[config.mk]
export PLATFORM = asap7
export DESIGN_NAME = rom_arbiter
export DESIGN_NICKNAME = d
export VERILOG_FILES = /design/src/rtl/rom_arbiter.sv
export SDC_FILE = /design/constraint.sdc
export NUM_CORES = 1
export LEC_CHECK = 0
export BUFFER_PORTS_ARGS = -buffer_cell BUFx2_ASAP7_75t_R
export CORE_ASPECT_RATIO = 0.9
export CORE_MARGIN = 1
export CORE_UTILIZATION = 43
export CORNER = WC
export DETAILED_ROUTE_END_ITERATION = 8
export HOLD_SLACK_MARGIN = 10.0
export PLACE_DENSITY = 0.75
export SLEW_MARGIN = 10
export SYNTH_ARGS = -nofsm -noshare
export SYNTH_HDL_FRONTEND = slang
export SYNTH_SLANG_ARGS = --single-unit
[constraint.sdc]
# times in ps, capacitances in fF
create_clock -name iCLK -period 390 [get_ports iCLK]
set_input_delay 19.5 -clock iCLK [delete_from_list [all_inputs] [get_ports iCLK]]
set_output_delay 19.5 -clock iCLK [all_outputs]
set_load 2 [all_outputs]
[src/rtl/rom_arbiter.sv]
// Round-robin arbiter sharing one single-port ROM between instruction fetch (IF) and load unit (LS).
// Define ROM_ARB_FIXED_PRIO_EN to replace round-robin with fixed priority (LS beats IF).
module rom_arbiter #(
  parameter int ADDR_W = 8,
  parameter int DATA_W = 32
) (
  input  logic              iCLK,
  input  logic              iRST_N,
  input  logic              iIF_REQ,
  input  logic [ADDR_W-1:0] iIF_ADDR,
  output logic              oIF_GNT,
  output logic              oIF_RVALID,
  input  logic              iIF_RREADY,
  output logic [DATA_W-1:0] oIF_RDATA,
  input  logic              iLS_REQ,
  input  logic [ADDR_W-1:0] iLS_ADDR,
  output logic              oLS_GNT,
  output logic              oLS_RVALID,
  input  logic              iLS_RREADY,
  output logic [DATA_W-1:0] oLS_RDATA,
  output logic              oROM_CE,
  output logic              oROM_RD,
  output logic [ADDR_W-1:0] oROM_ADDR,
  input  logic [DATA_W-1:0] iROM_DATA
);

  // state  | meaning
  // IDLE   | no transaction; sample requests and pick a winner
  // ACCESS | ROM enabled at addr_q; data captured at end of cycle
  // RESP   | owner's RVALID held until owner's RREADY
  typedef enum logic [1:0] {
    IDLE   = 2'd0,
    ACCESS = 2'd1,
    RESP   = 2'd2
  } state_t;

  state_t            state;
  logic              owner_ls;
  logic [ADDR_W-1:0] addr_q;
  logic [DATA_W-1:0] rdata_q;
  logic              pick_ls;
  logic              owner_rready;

`ifdef ROM_ARB_FIXED_PRIO_EN
  assign pick_ls = iLS_REQ;
`else
  logic last_ls;

  // On a tie the requester that was not granted last wins.
  assign pick_ls = iLS_REQ & (~iIF_REQ | ~last_ls);
`endif

  assign owner_rready = owner_ls ? iLS_RREADY : iIF_RREADY;

  assign oROM_ADDR = addr_q;
  assign oIF_RDATA = rdata_q;
  assign oLS_RDATA = rdata_q;

  always_ff @(posedge iCLK or negedge iRST_N) begin
    if (!iRST_N) begin
      state      <= IDLE;
      owner_ls   <= 1'b0;
      addr_q     <= '0;
      rdata_q    <= '0;
      oIF_GNT    <= 1'b0;
      oLS_GNT    <= 1'b0;
      oIF_RVALID <= 1'b0;
      oLS_RVALID <= 1'b0;
      oROM_CE    <= 1'b0;
      oROM_RD    <= 1'b0;
`ifndef ROM_ARB_FIXED_PRIO_EN
      last_ls    <= 1'b1;
`endif
    end else begin
      case (state)
        IDLE: begin
          if (iIF_REQ || iLS_REQ) begin
            state    <= ACCESS;
            owner_ls <= pick_ls;
            addr_q   <= pick_ls ? iLS_ADDR : iIF_ADDR;
            oIF_GNT  <= ~pick_ls;
            oLS_GNT  <= pick_ls;
            oROM_CE  <= 1'b1;
            oROM_RD  <= 1'b1;
`ifndef ROM_ARB_FIXED_PRIO_EN
            last_ls  <= pick_ls;
`endif
          end
        end
        ACCESS: begin
          state      <= RESP;
          rdata_q    <= iROM_DATA;
          oIF_GNT    <= 1'b0;
          oLS_GNT    <= 1'b0;
          oROM_CE    <= 1'b0;
          oROM_RD    <= 1'b0;
          oIF_RVALID <= ~owner_ls;
          oLS_RVALID <= owner_ls;
        end
        RESP: begin
          if (owner_rready) begin
            state      <= IDLE;
            oIF_RVALID <= 1'b0;
            oLS_RVALID <= 1'b0;
          end
        end
        default: begin
          state      <= IDLE;
          oIF_GNT    <= 1'b0;
          oLS_GNT    <= 1'b0;
          oIF_RVALID <= 1'b0;
          oLS_RVALID <= 1'b0;
          oROM_CE    <= 1'b0;
          oROM_RD    <= 1'b0;
        end
      endcase
    end
  end

endmodule

==> flow_summary.html, run 1 <==
<table>
<tr><th>Metric</th><th>Value</th></tr>
<tr><th colspan="2">Status</th></tr>
<tr><td>Run status</td><td>completed</td></tr>
<tr><th colspan="2">Floorplan</th></tr>
<tr><td>Die Width</td><td>11.4 microns</td></tr>
<tr><td>Die outline area</td><td>roughly 120 sq um</td></tr>
<tr><td>Initial standard-cell utilization of the core</td><td>0.438</td></tr>
<tr><td>Height of the die</td><td>10.5 microns</td></tr>
<tr><td>Site row count</td><td>31</td></tr>
<tr><td>Area of the placeable core</td><td>78.6 sq um</td></tr>
<tr><td>Number of I/O pins</td><td>132</td></tr>
<tr><th colspan="2">Worst setup path</th></tr>
<tr><td>Critical path fanouts, max</td><td>8</td></tr>
<tr><td>Nature of the critical path startpoint</td><td>register</td></tr>
<tr><td>Worst setup endpoint</td><td>oROM_ADDR[5]</td></tr>
<tr><td>Levels on crit path</td><td>5</td></tr>
<tr><td>Kind of critical path</td><td>reg2reg</td></tr>
<tr><td>Number of cells on the worst reg-to-reg path</td><td>5</td></tr>
<tr><td>Critical path arrival</td><td>436 ps</td></tr>
<tr><td>Cells along the critical path</td><td>BUFx3 &gt; AND2x4 &gt; AND3x1 &gt; AO222x2 &gt; BUFx2</td></tr>
<tr><td>Standard cell with the maximum stage delay on the critical path</td><td>DFFASRHQNx1</td></tr>
<tr><td>Register-to-Register Setup Slack</td><td>14 ps</td></tr>
<tr><td>Endpoint of the most critical register-to-register path</td><td>oROM_ADDR[5]</td></tr>
<tr><td>Worst stage delay on the critical path</td><td>113 ps</td></tr>
<tr><td>Worst EP required</td><td>450 ps</td></tr>
<tr><td>Top Family by Delay on Critical Path</td><td>flip-flops</td></tr>
<tr><td>Critical R2R Launch</td><td>state[0]</td></tr>
<tr><td>Critical path startpoint</td><td>state[0]</td></tr>
<tr><td>Worst Setup End Kind</td><td>register</td></tr>
<tr><td>Count of buffer and inverter cells on the critical path</td><td>2</td></tr>
<tr><th colspan="2">Logic synthesis</th></tr>
<tr><td>Post-synthesis cell count</td><td>246</td></tr>
<tr><td>Share of synthesized cell area in full adder, half adder and majority cells</td><td>0</td></tr>
<tr><td>XOR/XNOR share of the synthesized area</td><td>0</td></tr>
<tr><td>Post-synthesis simple-gate area fraction</td><td>0.120</td></tr>
<tr><td>Dominant combinational cell family by area after synthesis</td><td>buffers and inverters</td></tr>
<tr><td>Seq/Total Area, Yosys</td><td>0.539</td></tr>
<tr><td>Number of flip-flops and latches in the synthesized netlist</td><td>49</td></tr>
<tr><td>Number of warnings issued by yosys</td><td>1</td></tr>
<tr><td>Cell Area, Synth</td><td>34.5 sq um</td></tr>
<tr><td>Synthesized-area fraction occupied by ao, oa, aoi and oai cells</td><td>0.165</td></tr>
<tr><td>Average cell area after synthesis</td><td>0.140 sq um</td></tr>
<tr><td>Distinct cell type count after synthesis</td><td>21</td></tr>
<tr><th colspan="2">STA</th></tr>
<tr><td>Clock Skews</td><td>11.2 ps</td></tr>
<tr><td>Maximum operating frequency</td><td>2660 MHz</td></tr>
<tr><td>Time the worst path needs with I/O delays and setup</td><td>roughly 380 ps</td></tr>
<tr><td>Worst slew margin</td><td>0.405</td></tr>
<tr><td>Final setup fails</td><td>0</td></tr>
<tr><td>Final-report max-slew violation count</td><td>0</td></tr>
<tr><td>Sum of negative setup slack</td><td>0 ps</td></tr>
<tr><td>Least-Margin Pin Slew</td><td>190 ps</td></tr>
<tr><td>Unrepaired setup endpoints after global routing</td><td>false</td></tr>
<tr><td>Final hold violations</td><td>0</td></tr>
<tr><td>Final worst path period share</td><td>0.964</td></tr>
<tr><th colspan="2">Clocking</th></tr>
<tr><td>CTS sink cnt</td><td>slightly below 50</td></tr>
<tr><td>Latest clock arrival within the worst-skew pair</td><td>84 ps</td></tr>
<tr><td>Count of instances resized after the clock tree is built</td><td>0</td></tr>
<tr><td>Clock slew at the register clock pins of the worst setup and hold paths</td><td>just under 70 ps</td></tr>
<tr><td>Inserted Clock Buffers</td><td>5</td></tr>
<tr><td>H-tree levels</td><td>2</td></tr>
<tr><td>Maximum root-to-sink buffer count</td><td>2</td></tr>
<tr><td>Root Driver</td><td>BUFx2</td></tr>
<tr><td>TritonCTS clock tree</td><td>built</td></tr>
<tr><th colspan="2">Finish</th></tr>
<tr><td>Count of nets after finishing</td><td>593</td></tr>
<tr><td>Top library cells by usage in the layout, fill and taps aside</td><td>BUFx2 (283), INVx1 (51), DFFASRHQNx1 (49), TIEHIx1 (49), AO21x1 (39)</td></tr>
<tr><td>Area growth from synthesis to layout</td><td>62.6%</td></tr>
<tr><td>Share of final-layout standard cells stronger than drive strength 1</td><td>0.572</td></tr>
<tr><td>Most common cell after layout, fill and taps aside</td><td>BUFx2</td></tr>
<tr><td>Ant. Diodes</td><td>0</td></tr>
<tr><td>Final non-filler cell total</td><td>approximately 600</td></tr>
<tr><th colspan="2">Detailed routing</th></tr>
<tr><td>Routed wire length</td><td>approximately 930 microns</td></tr>
<tr><td>Number of vias per cell after detailed routing</td><td>about 5.4</td></tr>
<tr><td>1st-pass router iterations</td><td>4</td></tr>
<tr><td>Drc violations</td><td>0</td></tr>
<tr><td>Detail Route Antenna Nets</td><td>0</td></tr>
<tr><td>Per-cell routed wire length</td><td>1.55 microns</td></tr>
<tr><td>Drt first-iter violations</td><td>74</td></tr>
<tr><td>Vias</td><td>3,241</td></tr>
<tr><th colspan="2">Power</th></tr>
<tr><td>Maximum resistive drop on vdd</td><td>4.02 mV</td></tr>
<tr><td>Total power density per cell area</td><td>13,500 nW/um^2</td></tr>
<tr><td>Leakage power summed over all cells</td><td>0.547 uW</td></tr>
<tr><th colspan="2">Placed design</th></tr>
<tr><td>Count of placed standard cells including taps</td><td>450</td></tr>
<tr><td>Final weighted congestion in routability-driven placement</td><td>about 0.54</td></tr>
<tr><td>Port Buf Inserts</td><td>131</td></tr>
<tr><td>HPWL after DPL</td><td>595 microns</td></tr>
<tr><th colspan="2">GRT</th></tr>
<tr><td>Pin count of the biggest net entering global routing</td><td>28</td></tr>
<tr><td>Remaining global-route overflow</td><td>0</td></tr>
<tr><td>Gr usage total</td><td>0.0858</td></tr>
<tr><td>First-pass GRT wire length</td><td>1.38 mm</td></tr>
<tr><td>Number of global-route vias before repair</td><td>3,168</td></tr>
<tr><th colspan="2">Hold path</th></tr>
<tr><td>Type of the most critical hold path</td><td>in2async</td></tr>
<tr><th colspan="2">Run</th></tr>
<tr><td>Max-cap violation count</td><td>0</td></tr>
</table>
==> cell usage after synthesis <==
cell type    count  area share
NAND2x1          2      0.0051
INVx1           51       0.065
BUFx2           34       0.072
AND2x2           3      0.0076
DFFASRHQNx1     49        0.54
OR2x2            2      0.0051
TIEHIx1          1      0.0013
BUFx3            5       0.013
AO222x2          8       0.041
OA211x2          1      0.0034
BUFx6f           2      0.0085
OAI21x1          1      0.0034
INVx2            1      0.0017
AOI21x1          1      0.0034
AND3x1           3      0.0076
AO32x1           2      0.0068
BUFx12f          2       0.015
OA21x2           3      0.0089
AO21x1          39       0.099
AND2x4           2      0.0085
NOR2x1          34       0.086
==> stage by stage <==
step	area, sq um	utilization	worst slack, ps	hold WS, ps	power [uW]
after floorplan	36.6	-	74.6	-23.3	538
after global placement	44.9	0.570	59.9	55.7	609
after detailed placement	44.9	0.570	50.3	56.0	617
after CTS	53.1	0.675	11.1	-39.7	733
after global routing	56.1	0.713	9.72	13.2	786
final	56.1	0.713	14.0	17.2	757
==> power by group <==
| part | internal [uW] | switching, uW |
|---|---|---|
| logic | 245 | 220 |
| registers | 198 | 37.9 |
| clock network | 19.9 | 35.8 |
==> layout make-up <==
class | instances | area (sq um)
fillers | 412 | 22.6
repair buffers | 281 | 20.7
inverters | 52 | 2.29
tie cells | 49 | 2.14
clock buffers | 7 | 0.612
clock inverters | 1 | 0.0729
multi-input cells | 101 | 9.84
flip-flops and latches | 49 | 18.6
well taps | 62 | 1.81
==> worst min-delay path by stage <==
| stage | from | to |
|---|---|---|
| 6_report | iRST_N | oROM_ADDR[7] |
| 5_1_grt | iIF_ADDR[4] | oROM_ADDR[4] |
| 4_1_cts | iLS_ADDR[6] | oROM_ADDR[6] |
| 3_5_place_dp | iROM_DATA[13] | oIF_RDATA[13] |
| 3_3_place_gp | iROM_DATA[25] | oIF_RDATA[25] |
| 2_1_floorplan | iRST_N | last_ls |
==> worst reg2reg max path, delay by kind of cell, from the launching register on <==
| kind | cells | stage delay [ps] |
|---|---|---|
| flip-flops | 1 | 113 |
| AND/OR/NAND/NOR | 2 | 105 |
| buffers and inverters | 2 | 70 |
| AO/OA/AOI/OAI | 1 | 65 |
==> layer usage <==
layer | wire, microns | vias to the layer above | track usage
M7 | 0 | - | 0
M6 | 0 | 0 | 0
M5 | 39 | 0 | 0.0254
M4 | 105 | 61 | 0.0410
M3 | 463 | 247 | 0.181
M2 | 325 | 1668 | 0.172
M1 | - | 1265 | -
==> flip-flops by register name, indices dropped and copies added, names as in the netlist <==
signal      count
last_ls         1
oIF_GNT         1
oIF_RDATA      32
oIF_RVALID      1
oLS_GNT         1
oLS_RVALID      1
oROM_ADDR       8
oROM_RD         1
owner_ls        1
state           2
==> kinds of logic after synthesis <==
logic type | count (synthesis)
AND/OR/NAND/NOR | 46
flip-flops | 49
AO/OA/AOI/OAI | 55
buffers and inverters | 95
other | 1
==> what timing repair did <==
| action | in CTS | in global routing |
|---|---|---|
| hold buffers | 103 | 38 |
| endpoints found under the setup margin | 0 | 1 |
| setup buffers | 0 | 3 |
| hold endpoints to repair | 75 | 15 |
Note: power is estimated with default switching activity, not from simulation.
==> run 2, diff against run 1 <==
--- a/config.mk
+++ b/config.mk
@@ -8,11 +8,11 @@
 export BUFFER_PORTS_ARGS = -buffer_cell BUFx2_ASAP7_75t_R
 export CORE_ASPECT_RATIO = 0.9
 export CORE_MARGIN = 1
-export CORE_UTILIZATION = 43
+export CORE_UTILIZATION = 48
 export CORNER = WC
 export DETAILED_ROUTE_END_ITERATION = 8
-export HOLD_SLACK_MARGIN = 10.0
-export PLACE_DENSITY = 0.75
+export HOLD_SLACK_MARGIN = 15.0
+export PLACE_DENSITY = 0.82
 export SLEW_MARGIN = 10
 export SYNTH_ARGS = -nofsm -noshare
 export SYNTH_HDL_FRONTEND = slang
==> constraint.sdc (replaced) <==
# times in ps, capacitances in fF
create_clock -name iCLK -period 400 [get_ports iCLK]
set_input_delay 20 -clock iCLK [delete_from_list [all_inputs] [get_ports iCLK]]
set_output_delay 20 -clock iCLK [all_outputs]
set_load 2 [all_outputs]
==> run 2 against run 1 <==
Net effect:
- sequential power is 2% lower
- clock power increased by 2%
- critical path depth stayed put
- die area is 8.5% lower
- via count is 2.7% higher
- power fell by 1.9%
- flip-flop and latch count is the same
- first-iteration DRC count is 4.1% higher
- largest power group unchanged
==> flow_summary.html, run 2 (same netlist as run 1, synthesis figures left out) <==
<table>
<tr><th>Metric</th><th>Value</th></tr>
<tr><th colspan="2">Floorplan</th></tr>
<tr><td>Area of the placeable core</td><td>69.3 sq um</td></tr>
<tr><td>Die Width</td><td>10.9 microns</td></tr>
<tr><td>Height of the die</td><td>10.0 microns</td></tr>
<tr><td>Die outline area</td><td>110 sq um</td></tr>
<tr><td>Number of I/O pins</td><td>132</td></tr>
<tr><td>Site row count</td><td>29</td></tr>
<tr><td>Initial standard-cell utilization of the core</td><td>0.497</td></tr>
<tr><th colspan="2">Status</th></tr>
<tr><td>Run status</td><td>completed</td></tr>
<tr><th colspan="2">Finish</th></tr>
<tr><td>Ant. Diodes</td><td>0</td></tr>
<tr><td>Share of final-layout standard cells stronger than drive strength 1</td><td>0.575</td></tr>
<tr><td>Top library cells by usage in the layout, fill and taps aside</td><td>BUFx2 (286), INVx1 (51), DFFASRHQNx1 (49), TIEHIx1 (49), AO21x1 (39)</td></tr>
<tr><td>Final core utilization</td><td>0.812</td></tr>
<tr><td>Area growth from synthesis to layout</td><td>63.3%</td></tr>
<tr><td>Layout fillers</td><td>321</td></tr>
<tr><td>Count of nets after finishing</td><td>597</td></tr>
<tr><td>Area of all placed cells without fillers</td><td>~56 sq um</td></tr>
<tr><td>FF+latch area</td><td>18.6 sq um</td></tr>
<tr><td>Multi-input gate area</td><td>about 10 sq um</td></tr>
<tr><td>Most common cell after layout, fill and taps aside</td><td>BUFx2</td></tr>
<tr><td>Flip-flop count of the largest register after layout</td><td>32</td></tr>
<tr><th colspan="2">STA</th></tr>
<tr><td>Unrepaired setup endpoints after global routing</td><td>false</td></tr>
<tr><td>Sum of negative setup slack</td><td>0 ps</td></tr>
<tr><td>Least-Margin Pin Slew</td><td>187 ps</td></tr>
<tr><td>Final worst path period share</td><td>0.919</td></tr>
<tr><td>Worst slew margin</td><td>0.417</td></tr>
<tr><td>Time the worst path needs with I/O delays and setup</td><td>368 ps</td></tr>
<tr><td>Maximum operating frequency</td><td>2720 MHz</td></tr>
<tr><td>Final-report max-slew violation count</td><td>0</td></tr>
<tr><td>Clock Skews</td><td>~12 ps</td></tr>
<tr><td>Final hold violations</td><td>0</td></tr>
<tr><td>Final setup fails</td><td>0</td></tr>
<tr><th colspan="2">Power</th></tr>
<tr><td>Cell internal pwr</td><td>~450 uW</td></tr>
<tr><td>Switching power as a share of total power</td><td>0.390</td></tr>
<tr><td>Sequential group share of total power</td><td>0.313</td></tr>
<tr><td>Maximum resistive drop on vdd</td><td>3.99 mV</td></tr>
<tr><td>Part of the power in the clock network</td><td>0.077</td></tr>
<tr><td>Share of total power in combinational logic</td><td>0.610</td></tr>
<tr><td>Power dissipated by switching net loads</td><td>290 uW</td></tr>
<tr><td>Leakage power summed over all cells</td><td>between 0.5 and 0.6 uW</td></tr>
<tr><td>Total power density per cell area</td><td>between 10,000 and 15,000 nW/um^2</td></tr>
<tr><th colspan="2">Clocking</th></tr>
<tr><td>Clock slew at the register clock pins of the worst setup and hold paths</td><td>73 ps</td></tr>
<tr><td>H-tree levels</td><td>2</td></tr>
<tr><td>Maximum root-to-sink buffer count</td><td>2</td></tr>
<tr><td>Latest clock arrival within the worst-skew pair</td><td>86 ps</td></tr>
<tr><td>Count of instances resized after the clock tree is built</td><td>0</td></tr>
<tr><td>CTS sink cnt</td><td>49</td></tr>
<tr><td>Root Driver</td><td>BUFx2</td></tr>
<tr><td>Inserted Clock Buffers</td><td>5</td></tr>
<tr><td>TritonCTS clock tree</td><td>built</td></tr>
<tr><th colspan="2">Worst setup path</th></tr>
<tr><td>Critical path startpoint</td><td>state[0]</td></tr>
<tr><td>Number of cells on the worst reg-to-reg path</td><td>5</td></tr>
<tr><td>Worst EP required</td><td>459 ps</td></tr>
<tr><td>Critical path arrival</td><td>426 ps</td></tr>
<tr><td>Register-to-Register Setup Slack</td><td>32 ps</td></tr>
<tr><td>Critical path fanouts, max</td><td>23</td></tr>
<tr><td>Kind of critical path</td><td>reg2reg</td></tr>
<tr><td>Worst setup endpoint</td><td>oIF_RDATA[17]</td></tr>
<tr><td>Nature of the critical path startpoint</td><td>register</td></tr>
<tr><td>Critical R2R Launch</td><td>state[0]</td></tr>
<tr><td>Endpoint of the most critical register-to-register path</td><td>oIF_RDATA[17]</td></tr>
<tr><td>Worst Setup End Kind</td><td>register</td></tr>
<tr><th colspan="2">Placed design</th></tr>
<tr><td>Final weighted congestion in routability-driven placement</td><td>between 0.5 and 0.6</td></tr>
<tr><td>Port Buf Inserts</td><td>131</td></tr>
<tr><td>HPWL after DPL</td><td>580 microns</td></tr>
<tr><td>Placed standard-cell area</td><td>around 45 sq um</td></tr>
<tr><th colspan="2">GRT</th></tr>
<tr><td>First-pass GRT wire length</td><td>1.38 mm</td></tr>
<tr><td>Global Route M4 Usage</td><td>0.0442</td></tr>
<tr><td>Pin count of the biggest net entering global routing</td><td>28</td></tr>
<tr><td>Layer with the highest usage after global routing</td><td>M3</td></tr>
<tr><td>Number of global-route vias before repair</td><td>3,198</td></tr>
<tr><td>Gr usage total</td><td>0.0961</td></tr>
<tr><td>M2 usage</td><td>0.193</td></tr>
<tr><td>Remaining global-route overflow</td><td>0</td></tr>
<tr><td>Global-route M3 utilization</td><td>0.200</td></tr>
<tr><th colspan="2">Detailed routing</th></tr>
<tr><td>Per-cell routed wire length</td><td>1.64 microns</td></tr>
<tr><td>1st-pass router iterations</td><td>4</td></tr>
<tr><td>Detail Route Antenna Nets</td><td>0</td></tr>
<tr><td>Drc violations</td><td>0</td></tr>
<tr><td>Routed wire length</td><td>989 microns</td></tr>
<tr><td>Vias</td><td>approximately 3,300</td></tr>
<tr><td>Number of vias per cell after detailed routing</td><td>between 5 and 6</td></tr>
<tr><td>Drt first-iter violations</td><td>77</td></tr>
<tr><th colspan="2">Run</th></tr>
<tr><td>Max-cap violation count</td><td>0</td></tr>
<tr><th colspan="2">Hold path</th></tr>
<tr><td>Beginning of the worst hold path</td><td>iIF_RREADY</td></tr>
<tr><td>Type of the most critical hold path</td><td>in2reg</td></tr>
</table>
[run 2: power by group through the flow]
stage | Clock (uW) | Combinational, uW | Sequential (uW)
floorplan | 0 | 297 | 228
global placement | 0 | 361 | 233
detailed placement | 0 | 368 | 234
CTS | 56.5 | 429 | 231
global route | 59.8 | 474 | 235
finish | 56.8 | 453 | 232
[run 2: repair_timing]
item	4_1_cts	5_1_grt
setup buffers	0	0
hold endpoints to repair	76	17
hold buffers	103	45
[run 2: area by class of cell]
cell class | instances | area share
clock buffer | 6 | 0.0101
clock inverter | 2 | 0.00259
inverter | 52 | 0.0407
multi-input combinational | 101 | 0.175
sequential | 49 | 0.330
tap | 58 | 0.0300
tie | 49 | 0.0381
timing repair buffer | 285 | 0.374
[run 2: worst min path at each step]
stage / to / slack [ps] / depth (start not counted)
2_1_floorplan: last_ls / -23 / 0
3_3_place_gp: oIF_RDATA[30] / 56 / 2
3_5_place_dp: oIF_RDATA[31] / 57 / 2
4_1_cts: oROM_ADDR[6] / -39 / 2
5_1_grt: oIF_RDATA[28] / 22 / 5
6_report: oLS_RVALID / 26 / 5
[run 2: through the flow]
step / cells / hold slack, ps / setup slack, ps / power [uW]
finish: 602 / 25.8 / 32.3 / 743
global route: 602 / 22.1 / 24.1 / 769
CTS: 557 / -39.0 / 29.7 / 716
detailed placement: 446 / 56.5 / 62.7 / 602
global placement: 446 / 56.2 / 71.6 / 594
floorplan: 294 / -22.8 / 84.6 / 525
[run 2: routing by layer]
layer	share of wire	up-vias	wire, microns
M5	0.054	0	53
M2	0.30	1665	299
M6	0	0	0
M4	0.13	78	127
M7	0	-	0
M3	0.51	311	508
M1	-	1273	-
[run 2: critical path, stage by stage (launching register included)]
cell,delay [ps]
DFFASRHQNx1,133
INVx2,28
AND2x4,64
BUFx6f,55
AO21x1,34
BUFx2,25
